File: src/rtl/irq_trap_ctrl.sv
// Machine-mode interrupt/trap sequencer: synchronizes interrupt lines, drains the
// pipeline, performs trap entry, and sequences MRET return and WFI sleep/wake.
module irq_trap_ctrl #(
    parameter int unsigned DRAIN_CYCLES = 3,
    parameter logic [31:0] RESET_PC     = 32'h0
) (
    input  logic        clk,
    input  logic        rst,
    input  logic        irq_ext,
    input  logic        irq_timer,
    input  logic        mstatus_mie,
    input  logic        mie_meie,
    input  logic        mie_mtie,
    input  logic [31:0] mtvec,
    input  logic [31:0] mepc_csr,
    input  logic        id_valid,
    input  logic [31:0] id_pc,
    input  logic        id_is_wfi,
    input  logic        wb_is_mret,
    input  logic        dm_stall,
    output logic        interrupt_stall,
    output logic        flush,
    output logic        redirect_valid,
    output logic [31:0] redirect_pc,
    output logic        mepc_we,
    output logic [31:0] mepc_wdata,
    output logic        mcause_we,
    output logic [31:0] mcause_wdata,
    output logic        mstatus_trap,
    output logic        mstatus_mret,
    output logic        mip_meip,
    output logic        mip_mtip,
    output logic [1:0]  state_o
);

    localparam int unsigned CW = (DRAIN_CYCLES < 1) ? 1 : $clog2(DRAIN_CYCLES + 1);
    localparam logic [CW-1:0] CNT_INIT  = CW'(DRAIN_CYCLES);
    localparam logic [31:0]   CAUSE_EXT = 32'h8000_000B;
    localparam logic [31:0]   CAUSE_TIM = 32'h8000_0007;

    typedef enum logic [1:0] {
        S_RUN   = 2'd0,
        S_DRAIN = 2'd1,
        S_TRAP  = 2'd2,
        S_SLEEP = 2'd3
    } state_t;

    state_t        r_state, w_state_nxt;
    logic          r_ext_s1, r_ext_s2, r_tim_s1, r_tim_s2;
    logic [CW-1:0] r_cnt, w_cnt_nxt;
    logic [31:0]   r_resume_pc, w_resume_nxt;
    logic [31:0]   r_cause, w_cause_nxt;
    logic          w_ext_pend, w_tim_pend, w_pending, w_take;
    logic [31:0]   w_cause_sel, w_vec;

    assign mip_meip     = r_ext_s2;
    assign mip_mtip     = r_tim_s2;
    assign w_ext_pend   = mip_meip & mie_meie;
    assign w_tim_pend   = mip_mtip & mie_mtie;
    assign w_pending    = w_ext_pend | w_tim_pend;
    assign w_take       = w_pending & mstatus_mie;
    assign w_cause_sel  = w_ext_pend ? CAUSE_EXT : CAUSE_TIM;
    assign w_vec        = mtvec & 32'hFFFF_FFFC;
    assign mepc_wdata   = r_resume_pc;
    assign mcause_wdata = r_cause;
    assign state_o      = r_state;

    always_ff @(posedge clk or posedge rst) begin
        if (rst) begin
            r_ext_s1    <= 1'b0;
            r_ext_s2    <= 1'b0;
            r_tim_s1    <= 1'b0;
            r_tim_s2    <= 1'b0;
            r_state     <= S_RUN;
            r_cnt       <= '0;
            r_resume_pc <= RESET_PC;
            r_cause     <= '0;
        end else begin
            r_ext_s1    <= irq_ext;
            r_ext_s2    <= r_ext_s1;
            r_tim_s1    <= irq_timer;
            r_tim_s2    <= r_tim_s1;
            r_state     <= w_state_nxt;
            r_cnt       <= w_cnt_nxt;
            r_resume_pc <= w_resume_nxt;
            r_cause     <= w_cause_nxt;
        end
    end

    always_comb begin
        w_state_nxt     = r_state;
        w_cnt_nxt       = r_cnt;
        w_resume_nxt    = r_resume_pc;
        w_cause_nxt     = r_cause;
        interrupt_stall = 1'b0;
        flush           = 1'b0;
        redirect_valid  = 1'b0;
        redirect_pc     = r_resume_pc;
        mepc_we         = 1'b0;
        mcause_we       = 1'b0;
        mstatus_trap    = 1'b0;
        mstatus_mret    = 1'b0;

        unique case (r_state)
            S_RUN: begin
                // MRET outranks a pending interrupt; the take is re-evaluated next cycle.
                if (wb_is_mret) begin
                    flush          = 1'b1;
                    redirect_valid = 1'b1;
                    redirect_pc    = mepc_csr;
                    mstatus_mret   = 1'b1;
                end else if (w_take && id_valid && !dm_stall) begin
                    w_resume_nxt = id_pc;
                    w_cause_nxt  = w_cause_sel;
                    w_cnt_nxt    = CNT_INIT;
                    w_state_nxt  = S_DRAIN;
                end else if (id_is_wfi && id_valid && !dm_stall) begin
                    w_resume_nxt = id_pc + 32'd4;
                    w_state_nxt  = S_SLEEP;
                end
            end
            S_DRAIN: begin
                interrupt_stall = 1'b1;
                if (wb_is_mret) begin
                    mstatus_mret = 1'b1;
                    w_resume_nxt = mepc_csr;
                end
                if (!dm_stall) begin
                    if (r_cnt == CW'(1)) w_state_nxt = S_TRAP;
                    else                 w_cnt_nxt   = r_cnt - CW'(1);
                end
            end
            S_TRAP: begin
                mepc_we        = 1'b1;
                mcause_we      = 1'b1;
                mstatus_trap   = 1'b1;
                flush          = 1'b1;
                redirect_valid = 1'b1;
                redirect_pc    = w_vec;
                w_state_nxt    = S_RUN;
            end
            S_SLEEP: begin
                interrupt_stall = 1'b1;
                // Wake ignores the global enable; only the trap path honours it.
                if (w_pending) begin
                    if (mstatus_mie) begin
                        w_cause_nxt = w_cause_sel;
                        w_cnt_nxt   = CNT_INIT;
                        w_state_nxt = S_DRAIN;
                    end else begin
                        flush          = 1'b1;
                        redirect_valid = 1'b1;
                        redirect_pc    = r_resume_pc;
                        w_state_nxt    = S_RUN;
                    end
                end
            end
            default: w_state_nxt = S_RUN;
        endcase
    end

endmodule

File: config.mk
export PLATFORM = asap7
export DESIGN_NAME = irq_trap_ctrl
export DESIGN_NICKNAME = d
export VERILOG_FILES = /design/src/rtl/irq_trap_ctrl.sv
export SDC_FILE = /design/constraint.sdc
export NUM_CORES = 1
export LEC_CHECK = 0
export ABC_AREA = 0
export BUFFER_PORTS_ARGS = -buffer_cell BUFx2_ASAP7_75t_R
export CAP_MARGIN = 30
export CORE_UTILIZATION = 49
export CORNER = WC
export DETAILED_ROUTE_END_ITERATION = 6
export PLACE_DENSITY = 0.93
export SYNTH_ARGS = -nofsm -noshare
export SYNTH_HDL_FRONTEND = slang
export SYNTH_SLANG_ARGS = --single-unit
File: constraint.sdc
# times in ps, capacitances in fF
create_clock -name clk -period 507 [get_ports clk]
set_input_delay 101.4 -clock clk [delete_from_list [all_inputs] [get_ports clk]]
set_output_delay 101.4 -clock clk [all_outputs]
set_load 0.5 [all_outputs]
==> reports/metrics.yaml, run 1 <==
run_status:
  status: "finished clean"
finish:
  fin_util_pct: 65.8
  area_growth_syn_to_layout_pct: 31.5
  drive_gt1_share_pct: 44.4
  layout.nets: 804
  stdcell_count: 778
  n_antenna_cell: 0
  nFillCells: 590
clock_network:
  clk_pin_slew_ps: 37
  clock_sink_count: 43
  numCtsBuffers: 5
  cts_root_buf: "BUFx4"
  htree_num_levels: 2
  clk_path_buf_depth: 2
  tritoncts: "done"
  clock_latency_ps: 82
synth:
  yosys_warnings: 1
  ys_top_cells_by_count: "BUFx2, INVx1, DFFASRHQNx1"
  synth.most_common_cell: "BUFx2"
  synth_top_cell_by_area: "DFFASRHQNx1"
  ys_seq_area_share_pct: 27.6
  synth_area_sq_um: 59.0
  synth_area_leaders: "DFFASRHQNx1, BUFx2, AO22x1"
  ys_ff_latch: 43
  avgSynthCellArea_sq_um: 0.126
  yosysTopAreaCellShare_pct: 27.6
  async_flop_share_pct: 100
  postSynthCellCount: 467
  synth_cell_types: 42
  synthFlopType: "DFFASRHQNx1"
timing:
  rsz0062_at_grt: "true"
  clock_skew_ps: 4.47
  timing.hold.ws_ps: 14.6
  tightest_slew_ps: 184
  drv_slew: 0
  fmax_mhz: 2000
  setup_viol: 0
  fin_crit_ps: 500
  finalHoldViolCount: 0
  max_slew_margin_pct: 42.4
  min_period_over_period_pct: 98.6
setup_path:
  critPathLaunchType: "flop"
  r2r.worst_path.cells: 7
  cp_cell_sequence: "BUFx6f, BUFx12f, AND3x1, AO21x1, AO22x1, BUFx2"
  crit_required_ps: 406
  slowest_delay_ps: 98
  r2r-start: "mip_meip"
  endpoint_kind: "primary output"
  reg2reg_slack_ps: 45
  r2r-end: "mepc_wdata[14]"
  crit_path_top_delay_cell: "DFFASRHQNx1"
  crit_fanout: 24
  crit_start: "state_o[1]"
  crit_arrival_ps: 398
  crit_end: "redirect_pc[30]"
  critical_path_class: "reg2out"
route:
  drt_iter0_markers: 193
  final_antenna_net_count: 0
  drc: 0
  viasPerCell: 7.46
  first_pass_iters: 4
  wl_per_cell_um: 2.29
  drt-total-wl_um: 1780
  via_count: 5801
global_route:
  grt_pass1_wl_um: 2640
  overflow: 0
  grt_pass1_vias: 5451
  grt_use_total_pct: 12.2
  grt_max_degree: 43
placement:
  dp_cells: 760
  dp_hpwl_um: 1440
  routabilityCongestion: 0.589
  io_buffers: 184
power:
  leakagePower_nw: 773
  max-vdd-ir-drop_v: 0.00415
  power.total_uw: 678
  power.density_mw_per_mm2: 8750
die:
  die-area_sq_um: 168
  core_area_sq_um: 118
  fp.dieW_um: 13.0
  pin_count: 214
  num_rows: 40
  start_util_pct: 50.1
  fp.dieH_um: 13.0
min_path:
  holdCritPathClass: "in2reg"
run:
  cap_violations: 0
-- state kept, by name, indices dropped and copies added (netlist names) --
name,count
r_tim_s1,1
r_cnt,2
state_o,2
mepc_wdata,32
mip_meip,1
mcause_wdata,3
mip_mtip,1
r_ext_s1,1
-- how the worst min path moves through the flow --
stage | startpoint | end | cells past startpoint
finish | irq_timer | r_tim_s1 | 1
global route | irq_timer | r_tim_s1 | 1
CTS | irq_timer | r_tim_s1 | 1
detailed placement | r_ext_s1 | mip_meip | 1
global placement | r_ext_s1 | mip_meip | 1
floorplan | r_ext_s1 | mip_meip | 1
-- critical path: cells and delay by family (launching register included) --
| family | cells | cell delay (ps) |
|---|---|---|
| compound gates | 2 | 72 |
| buf+inv | 3 | 113 |
| flops | 1 | 98 |
| simple gates | 1 | 30 |
-- per-stage QoR --
stage               setup TNS, ps  instance area, sq um  setup slack (ps)
finish                          0                  77.6              7.30
detailed placement              0                  74.9              1.79
global placement                0                  74.9              6.49
CTS                             0                  76.6             0.375
global route                -10.3                  77.6             -4.02
floorplan                       0                  62.0              54.9
-- power by group --
| group | switching, mW | internal (mW) | total (mW) |
|---|---|---|---|
| clock network | 0.0271 | 0.0263 | 0.0534 |
| registers | 0.0251 | 0.133 | 0.158 |
| logic | 0.228 | 0.238 | 0.466 |
| total | 0.280 | 0.398 | 0.678 |
-- final cells by class --
| cell class | instances | area [sq um] | share of cell area [%] |
|---|---|---|---|
| Clock buffer | 7 | 0.889 | 1.15 |
| Clock inverter | 1 | 0.0729 | 0.0940 |
| Inverter | 54 | 2.48 | 3.20 |
| Multi-Input combinational cell | 301 | 35.2 | 45.4 |
| Sequential cell | 43 | 16.3 | 21.0 |
| Tap cell | 80 | 2.33 | 3.01 |
| Tie cell | 70 | 3.06 | 3.95 |
| Timing Repair Buffer | 222 | 17.2 | 22.2 |
-- cells by family after synthesis --
| group | count (synthesis) | synth area share [%] |
|---|---|---|
| other | 2 | 0.148 |
| flip-flops | 43 | 27.6 |
| XOR/XNOR | 21 | 5.96 |
| AO/OA/AOI/OAI | 169 | 35.5 |
| AND/OR/NAND/NOR | 111 | 18.1 |
| buffers and inverters | 121 | 12.7 |
-- per-layer routing --
metal / track usage (%) / up-vias / routed length [um]
M7: 0 / - / 0
M6: 0 / 0 / 0
M5: 5.61 / 2 / 145
M4: 4.79 / 159 / 306
M3: 24.8 / 655 / 837
M2: 25.1 / 2938 / 493
M1: - / 2047 / -
-- what timing repair did --
item / 4_1_cts / 5_1_grt
setup buffers: 3 / 8
setup endpoints to repair: 34 / 23
gates resized for setup: 14 / 12
hold buffers: 0 / 0
-- layout by cell type (no fill, tap or decap), types with 4 or more instances in the layout --
cell | netlist | routed
AO21x1 | 32 | 31
OA211x2 | 12 | 12
INVx1 | 52 | 49
BUFx2 | 62 | 210
OAI22x1 | 16 | 16
BUFx4 | 0 | 5
OAI21x1 | 8 | 8
AND2x2 | 8 | 8
INVx2 | 2 | 4
AND5x1 | 4 | 4
AOI21x1 | 12 | 12
OR3x1 | 6 | 6
TIELOx1 | 1 | 27
OA222x2 | 7 | 7
OA21x2 | 16 | 16
NOR2x1 | 7 | 7
TIEHIx1 | 1 | 43
AOI22x1 | 15 | 15
AO32x1 | 7 | 7
XOR2x1 | 10 | 10
AND3x1 | 36 | 36
AND4x1 | 12 | 12
DFFASRHQNx1 | 43 | 43
XNOR2x2 | 4 | 4
AO22x1 | 33 | 32
NAND2x1 | 24 | 23
BUFx6f | 2 | 5
XOR2x2 | 7 | 7
AND4x2 | 5 | 5
No activity file was read; power rests on OpenSTA's default activity.
==> run 2: changes to the inputs <==
--- a/config.mk
+++ b/config.mk
@@ -6,7 +6,7 @@
 export NUM_CORES = 1
 export LEC_CHECK = 0
 export ABC_AREA = 0
-export BUFFER_PORTS_ARGS = -buffer_cell BUFx2_ASAP7_75t_R
+export BUFFER_PORTS_ARGS = -buffer_cell BUFx3_ASAP7_75t_R
 export CAP_MARGIN = 30
 export CORE_UTILIZATION = 49
 export CORNER = WC
==> run 2 against run 1 <==
Count of clock-buffer cells in the layout unchanged; critical path type unchanged; combinational power increased by 7.5%; sequential power about the same; register-to-register slack got worse by 15 ps; maximum frequency decreased by 0.63%; die area unchanged; design area increased by 3.3%; global-route usage increased by 0.19 points; critical endpoint unchanged; largest power group unchanged.
==> reports/metrics.yaml, run 2 (synthesis results as in run 1) <==
setup_path:
  crit_path_top_delay_cell: "DFFASRHQNx1"  # unchanged
  cp_num_buf_inv: 4  # was 3
  reg2reg_slack_ps: 30  # was 45 ps
  crit_fanout: 22  # was 24
  crit_required_ps: 406  # about the same
  critPathLaunchType: "flop"  # unchanged
  critical_path_class: "reg2out"  # unchanged
  slowest_delay_ps: 98  # about the same
  crit_arrival_ps: 401  # was 398 ps
  endpoint_kind: "primary output"  # unchanged
  cp_top_family: "buffers and inverters"  # unchanged
  cp_cell_sequence: "BUFx2, INVx2, AO21x2, BUFx12f, AO22x1, BUFx3"  # was BUFx6f, BUFx12f, AND3x1, AO21x1, AO22x1, BUFx2
global_route:
  grt_max_degree: 43  # unchanged
  grt_pass1_vias: 5451  # unchanged
  grt_use_total_pct: 12.4  # was 12.2%
  overflow: 0  # unchanged
  grt_pass1_wl_um: 2700  # was 2640 um
placement:
  io_buffers: 184  # unchanged
  dp_hpwl_um: 1450  # was 1440 um
  routabilityCongestion: 0.597  # was 0.589
power:
  power.total_uw: 712  # was 678 uW
  clkPwrFrac_pct: 7.4  # was 7.9%
  swShare_pct: 39.4  # was 41.2%
  p_seq_share_pct: 22.3  # was 23.4%
  comb_power_share_pct: 70.4  # was 68.8%
  internal_power_uw: 431  # was 398 uW
  power.density_mw_per_mm2: 8880  # was 8750 mW/mm^2
  p_sw_uw: 280  # about the same
  leakagePower_nw: 873  # was 773 nW
  max-vdd-ir-drop_v: 0.00466  # was 0.00415 V
finish:
  mostFrequentLayoutCells: "BUFx3, INVx1, DFFASRHQNx1, TIEHIx1, AND3x1"  # was BUFx2, INVx1, DFFASRHQNx1, TIEHIx1, AND3x1
  largest_register_ffs: 32  # unchanged
  n_antenna_cell: 0  # unchanged
  area_growth_syn_to_layout_pct: 35.9  # was 31.5%
  drive_gt1_share_pct: 43.9  # was 44.4%
  final_common_cell: "BUFx3"  # was BUFx2
  layout.nets: 800  # was 804
timing:
  timing.hold.ws_ps: 12.8  # was 14.6 ps
  fin_crit_ps: 503  # was 500 ps
  max_slew_margin_pct: 33.2  # was 42.4%
  min_period_over_period_pct: 99.2  # was 98.6%
  fmax_mhz: 1990  # was 2000 MHz
  finalHoldViolCount: 0  # unchanged
  tightest_slew_ps: 214  # was 184 ps
  rsz0062_at_grt: "true"  # unchanged
  setup_viol: 0  # unchanged
  clock_skew_ps: 4.13  # was 4.47 ps
  drv_slew: 0  # unchanged
run_status:
  status: "finished clean"  # unchanged
route:
  drc: 0  # unchanged
  via_count: 5743  # was 5801
  wl_per_cell_um: 2.32  # was 2.29 um
  final_antenna_net_count: 0  # unchanged
  drt-total-wl_um: 1790  # was 1780 um
  viasPerCell: 7.42  # was 7.46
  first_pass_iters: 4  # unchanged
  drt_iter0_markers: 209  # was 193
die:
  fp.dieW_um: 13.0  # unchanged
  fp.dieH_um: 13.0  # unchanged
  die-area_sq_um: 168  # unchanged
  core_area_sq_um: 118  # unchanged
  num_rows: 40  # unchanged
  pin_count: 214  # unchanged
  start_util_pct: 50.1  # unchanged
clock_network:
  cts_root_buf: "BUFx4"  # unchanged
  htree_num_levels: 2  # unchanged
  cts_hold_buf: 0  # unchanged
  clk_pin_slew_ps: 37  # about the same
  clock_sink_count: 43  # unchanged
  clk_path_buf_depth: 2  # unchanged
  numCtsBuffers: 5  # unchanged
  tritoncts: "done"  # unchanged
  clock_latency_ps: 81  # was 82 ps
min_path:
  holdCritPathClass: "in2reg"  # unchanged
run:
  cap_violations: 0  # unchanged
run 2: path summary, 6_finish.rpt:
path,start,to,cells past startpoint
setup / recovery,state_o[0],redirect_pc[30],6
hold / removal,irq_ext,r_ext_s1,1
setup reg to reg,state_o[0],mepc_wdata[8],8
hold reg to reg,r_ext_s1,mip_meip,1
max in group asynchronous,rst,mepc_wdata[23],3
min in group asynchronous,rst,mcause_wdata[3],2
run 2: per-layer routing:
| metal | global-route usage (%) | routed length [um] | vias up |
|---|---|---|---|
| M7 | 0 | 0 | - |
| M6 | 0 | 0 | 0 |
| M5 | 6.40 | 156 | 0 |
| M4 | 4.14 | 290 | 151 |
| M3 | 23.8 | 825 | 629 |
| M2 | 27.2 | 521 | 2925 |
| M1 | - | - | 2038 |
run 2: power by group through the flow:
stage	logic, mW	registers [mW]	clock network (mW)
floorplan	0.305	0.159	0
global placement	0.463	0.160	0
detailed placement	0.472	0.162	0
CTS	0.484	0.158	0.0523
global route	0.522	0.160	0.0546
finish	0.501	0.158	0.0525
run 2: timing repair:
item | 4_1_cts | 5_1_grt
pin swaps | 0 | 4
setup buffers | 3 | 4
gates cloned | 0 | 1
gates resized for setup | 13 | 14
endpoints found under the setup margin | 34 | 32
run 2: final cells by class:
class	count	area (sq um)
clock inverter	1	0.0729
multi-input combinational	301	35.2
clock buffer	7	0.889
tie	70	3.06
timing repair buffer	218	19.8
fill	602	37.7
sequential	43	16.3
tap	80	2.33
inverter	54	2.48
run 2: through the flow:
stage	TNS, ps	instances	instance area [sq um]	util, %	setup slack [ps]
floorplan	0	535	62.0	-	54.9
global placement	0	758	77.6	65.9	10.0
detailed placement	0	758	77.6	65.9	5.18
CTS	0	769	79.2	67.2	0.101
global route	-6.94	774	80.1	68.0	-2.79
finish	0	774	80.1	68.0	4.16
==> run 3: changes to the inputs <==
==> constraint.sdc (replaced) <==
# times in ps, capacitances in fF
create_clock -name clk -period 507 [get_ports clk]
set_input_delay 50.7 -clock clk [delete_from_list [all_inputs] [get_ports clk]]
set_output_delay 50.7 -clock clk [all_outputs]
set_load 0.5 [all_outputs]
==> run 3 against run 2 <==
Clock skew increased by 0.67 ps; combinational power decreased by 4.4%; hold slack got worse by 8.7 ps; via count about the same; sequential share of layout area increased by 0.25 points; largest cell class unchanged.
==> reports/metrics.yaml, run 3 (synthesis results as in run 1) <==
clock_network:
  clk_path_buf_depth: 2  # unchanged
  tritoncts: "done"  # unchanged
  clock_latency_ps: 83  # was 81 ps
  numCtsBuffers: 5  # unchanged
  cts_root_buf: "BUFx4"  # unchanged
  clock_sink_count: 43  # unchanged
  clk_pin_slew_ps: 45  # was 37 ps
  htree_num_levels: 2  # unchanged
timing:
  min_period_over_period_pct: 98.3  # was 99.2%
  fin_crit_ps: 498  # was 503 ps
  setup_tns_ps: 0  # unchanged
  tightest_slew_ps: 251  # was 214 ps
  drv_slew: 0  # unchanged
  finalHoldViolCount: 0  # unchanged
  clock_skew_ps: 4.80  # was 4.13 ps
  setup_viol: 0  # unchanged
  fmax_mhz: 2010  # was 1990 MHz
  max_slew_margin_pct: 21.6  # was 33.2%
  rsz0062_at_grt: "false"  # was true
placement:
  dp_cells: 749  # was 758
  routabilityCongestion: 0.580  # was 0.597
  io_buffers: 184  # unchanged
  place_area_sq_um: 76.8  # was 77.6 sq um
  dp_hpwl_um: 1390  # was 1450 um
route:
  drc: 0  # unchanged
  wl_m2_um: 491  # was 521 um
  final_antenna_net_count: 0  # unchanged
  drt_iter0_markers: 136  # was 209
  m3_length_um: 833  # was 825 um
  top_layer: "M6"  # was M5
  drt-total-wl_um: 1770  # was 1790 um
  dr_wl_m4_um: 297  # was 290 um
  viasPerCell: 7.43  # was 7.42
  wl_per_cell_um: 2.28  # was 2.32 um
  via_count: 5748  # was 5743
  first_pass_iters: 4  # unchanged
global_route:
  overflow: 0  # unchanged
  grt_max_degree: 43  # unchanged
  grt_pass1_wl_um: 2630  # was 2700 um
  grt_use_total_pct: 12.2  # was 12.4%
  grt_pass1_vias: 5361  # was 5451
setup_path:
  crit_fanout: 32  # was 22
  critPathLaunchType: "flop"  # unchanged
  crit_path_top_delay_cell: "DFFASRHQNx1"  # unchanged
  crit_arrival_ps: 448  # was 401 ps
  cp_cell_sequence: "BUFx6f, AO21x2, BUFx6f, AOI22x1, BUFx3"  # was BUFx2, INVx2, AO21x2, BUFx12f, AO22x1, BUFx3
  cp_num_buf_inv: 3  # was 4
  slowest_delay_ps: 126  # was 98 ps
  critical_path_class: "reg2out"  # unchanged
  critPathMostFrequentCell: "BUFx6f"
  endpoint_kind: "primary output"  # unchanged
  cp_top_family: "buffers and inverters"  # unchanged
  crit_required_ps: 456  # was 406 ps
power:
  clkPwrFrac_pct: 7.3  # was 7.4%
  max-vdd-ir-drop_v: 0.00436  # was 0.00466 V
  p_sw_uw: 276  # was 280 uW
  internal_power_uw: 412  # was 431 uW
  p_seq_share_pct: 23.1  # was 22.3%
  power.density_mw_per_mm2: 8700  # was 8880 mW/mm^2
  swShare_pct: 40.1  # was 39.4%
  leakagePower_nw: 829  # was 873 nW
  comb_power_share_pct: 69.5  # was 70.4%
run_status:
  status: "finished clean"  # unchanged
finish:
  final_common_cell: "BUFx3"  # unchanged
  area_growth_syn_to_layout_pct: 34.2  # was 35.9%
  nFillCells: 572  # was 602
  layout.nets: 800  # unchanged
  mostFrequentLayoutCells: "BUFx3, INVx1, DFFASRHQNx1, TIEHIx1, AND3x1"  # unchanged
  n_antenna_cell: 0  # unchanged
  stdcell_count: 774  # unchanged
  fin_area_sq_um: 79.2  # was 80.1 sq um
  drive_gt1_share_pct: 43.7  # was 43.9%
  largest_register_ffs: 32  # unchanged
die:
  fp.dieW_um: 13.0  # unchanged
  die-area_sq_um: 168  # unchanged
  core_area_sq_um: 118  # unchanged
  start_util_pct: 50.1  # unchanged
  pin_count: 214  # unchanged
  num_rows: 40  # unchanged
  fp.dieH_um: 13.0  # unchanged
run:
  cap_violations: 0  # unchanged
min_path:
  holdCritPathClass: "in2reg"  # unchanged
-- run 3: what timing repair did --
item                       in CTS  in global routing
hold buffers                    5                  7
hold endpoints to repair        3                  7
gates cloned                    1                  0
gates resized for setup         1                  4
setup endpoints to repair      27                 29
setup buffers                   4                  0
-- run 3: per-layer routing --
metal	global-route usage [%]	vias to the layer above
M1	-	2042
M2	25.0	2915
M3	24.7	631
M4	4.69	156
M5	5.46	4
M6	0	0
M7	0	-
-- run 3: area by class of cell --
type / count / area, sq um / share of cell area, %
Tie cell: 70 / 3.06 / 3.87
Sequential cell: 43 / 16.3 / 20.6
Clock buffer: 6 / 0.714 / 0.902
Tap cell: 80 / 2.33 / 2.95
Inverter: 54 / 2.42 / 3.06
Clock inverter: 2 / 0.175 / 0.221
Multi-Input combinational cell: 302 / 35.2 / 44.5
Timing Repair Buffer: 217 / 18.9 / 23.9
-- run 3: through the flow --
step                      total power, mW  hold WS (ps)  utilization [%]  setup WS [ps]
after global routing                0.715         0.842             67.2          0.734
final                               0.689          4.12             67.2           8.79
after detailed placement            0.630          55.5             65.2           39.1
after floorplan                     0.465          31.8                -           63.4
after CTS                           0.685        0.0139             66.7         0.0225
after global placement              0.620          55.5             65.2           47.0
-- run 3: worst paths after layout --
path	slack (ps)	start	to	depth (start not counted)
max in group asynchronous	341	rst	mepc_wdata[23]	3
hold / removal	4	mepc_csr[22]	mepc_wdata[22]	2
setup / recovery	9	state_o[1]	redirect_pc[12]	5
setup reg to reg	34	mip_meip	mepc_wdata[27]	7
min in group asynchronous	19	rst	mcause_wdata[1]	2
hold reg to reg	69	r_tim_s1	mip_mtip	1
-- run 3: worst reg2reg max path, delay by kind of cell, from the launching register on --
| family | cells | stage delay [ps] |
|---|---|---|
| xor+xnor | 1 | 39 |
| compound gates | 3 | 156 |
| buf+inv | 2 | 89 |
| flops | 1 | 94 |
| simple gates | 1 | 75 |
-- run 3: power by group through the flow --
stage	registers (mW)	clock network, mW	logic [mW]
after floorplan	0.159	0	0.305
after global placement	0.160	0	0.460
after detailed placement	0.161	0	0.468
after CTS	0.159	0.0501	0.476
after global routing	0.161	0.0531	0.501
final	0.159	0.0505	0.479
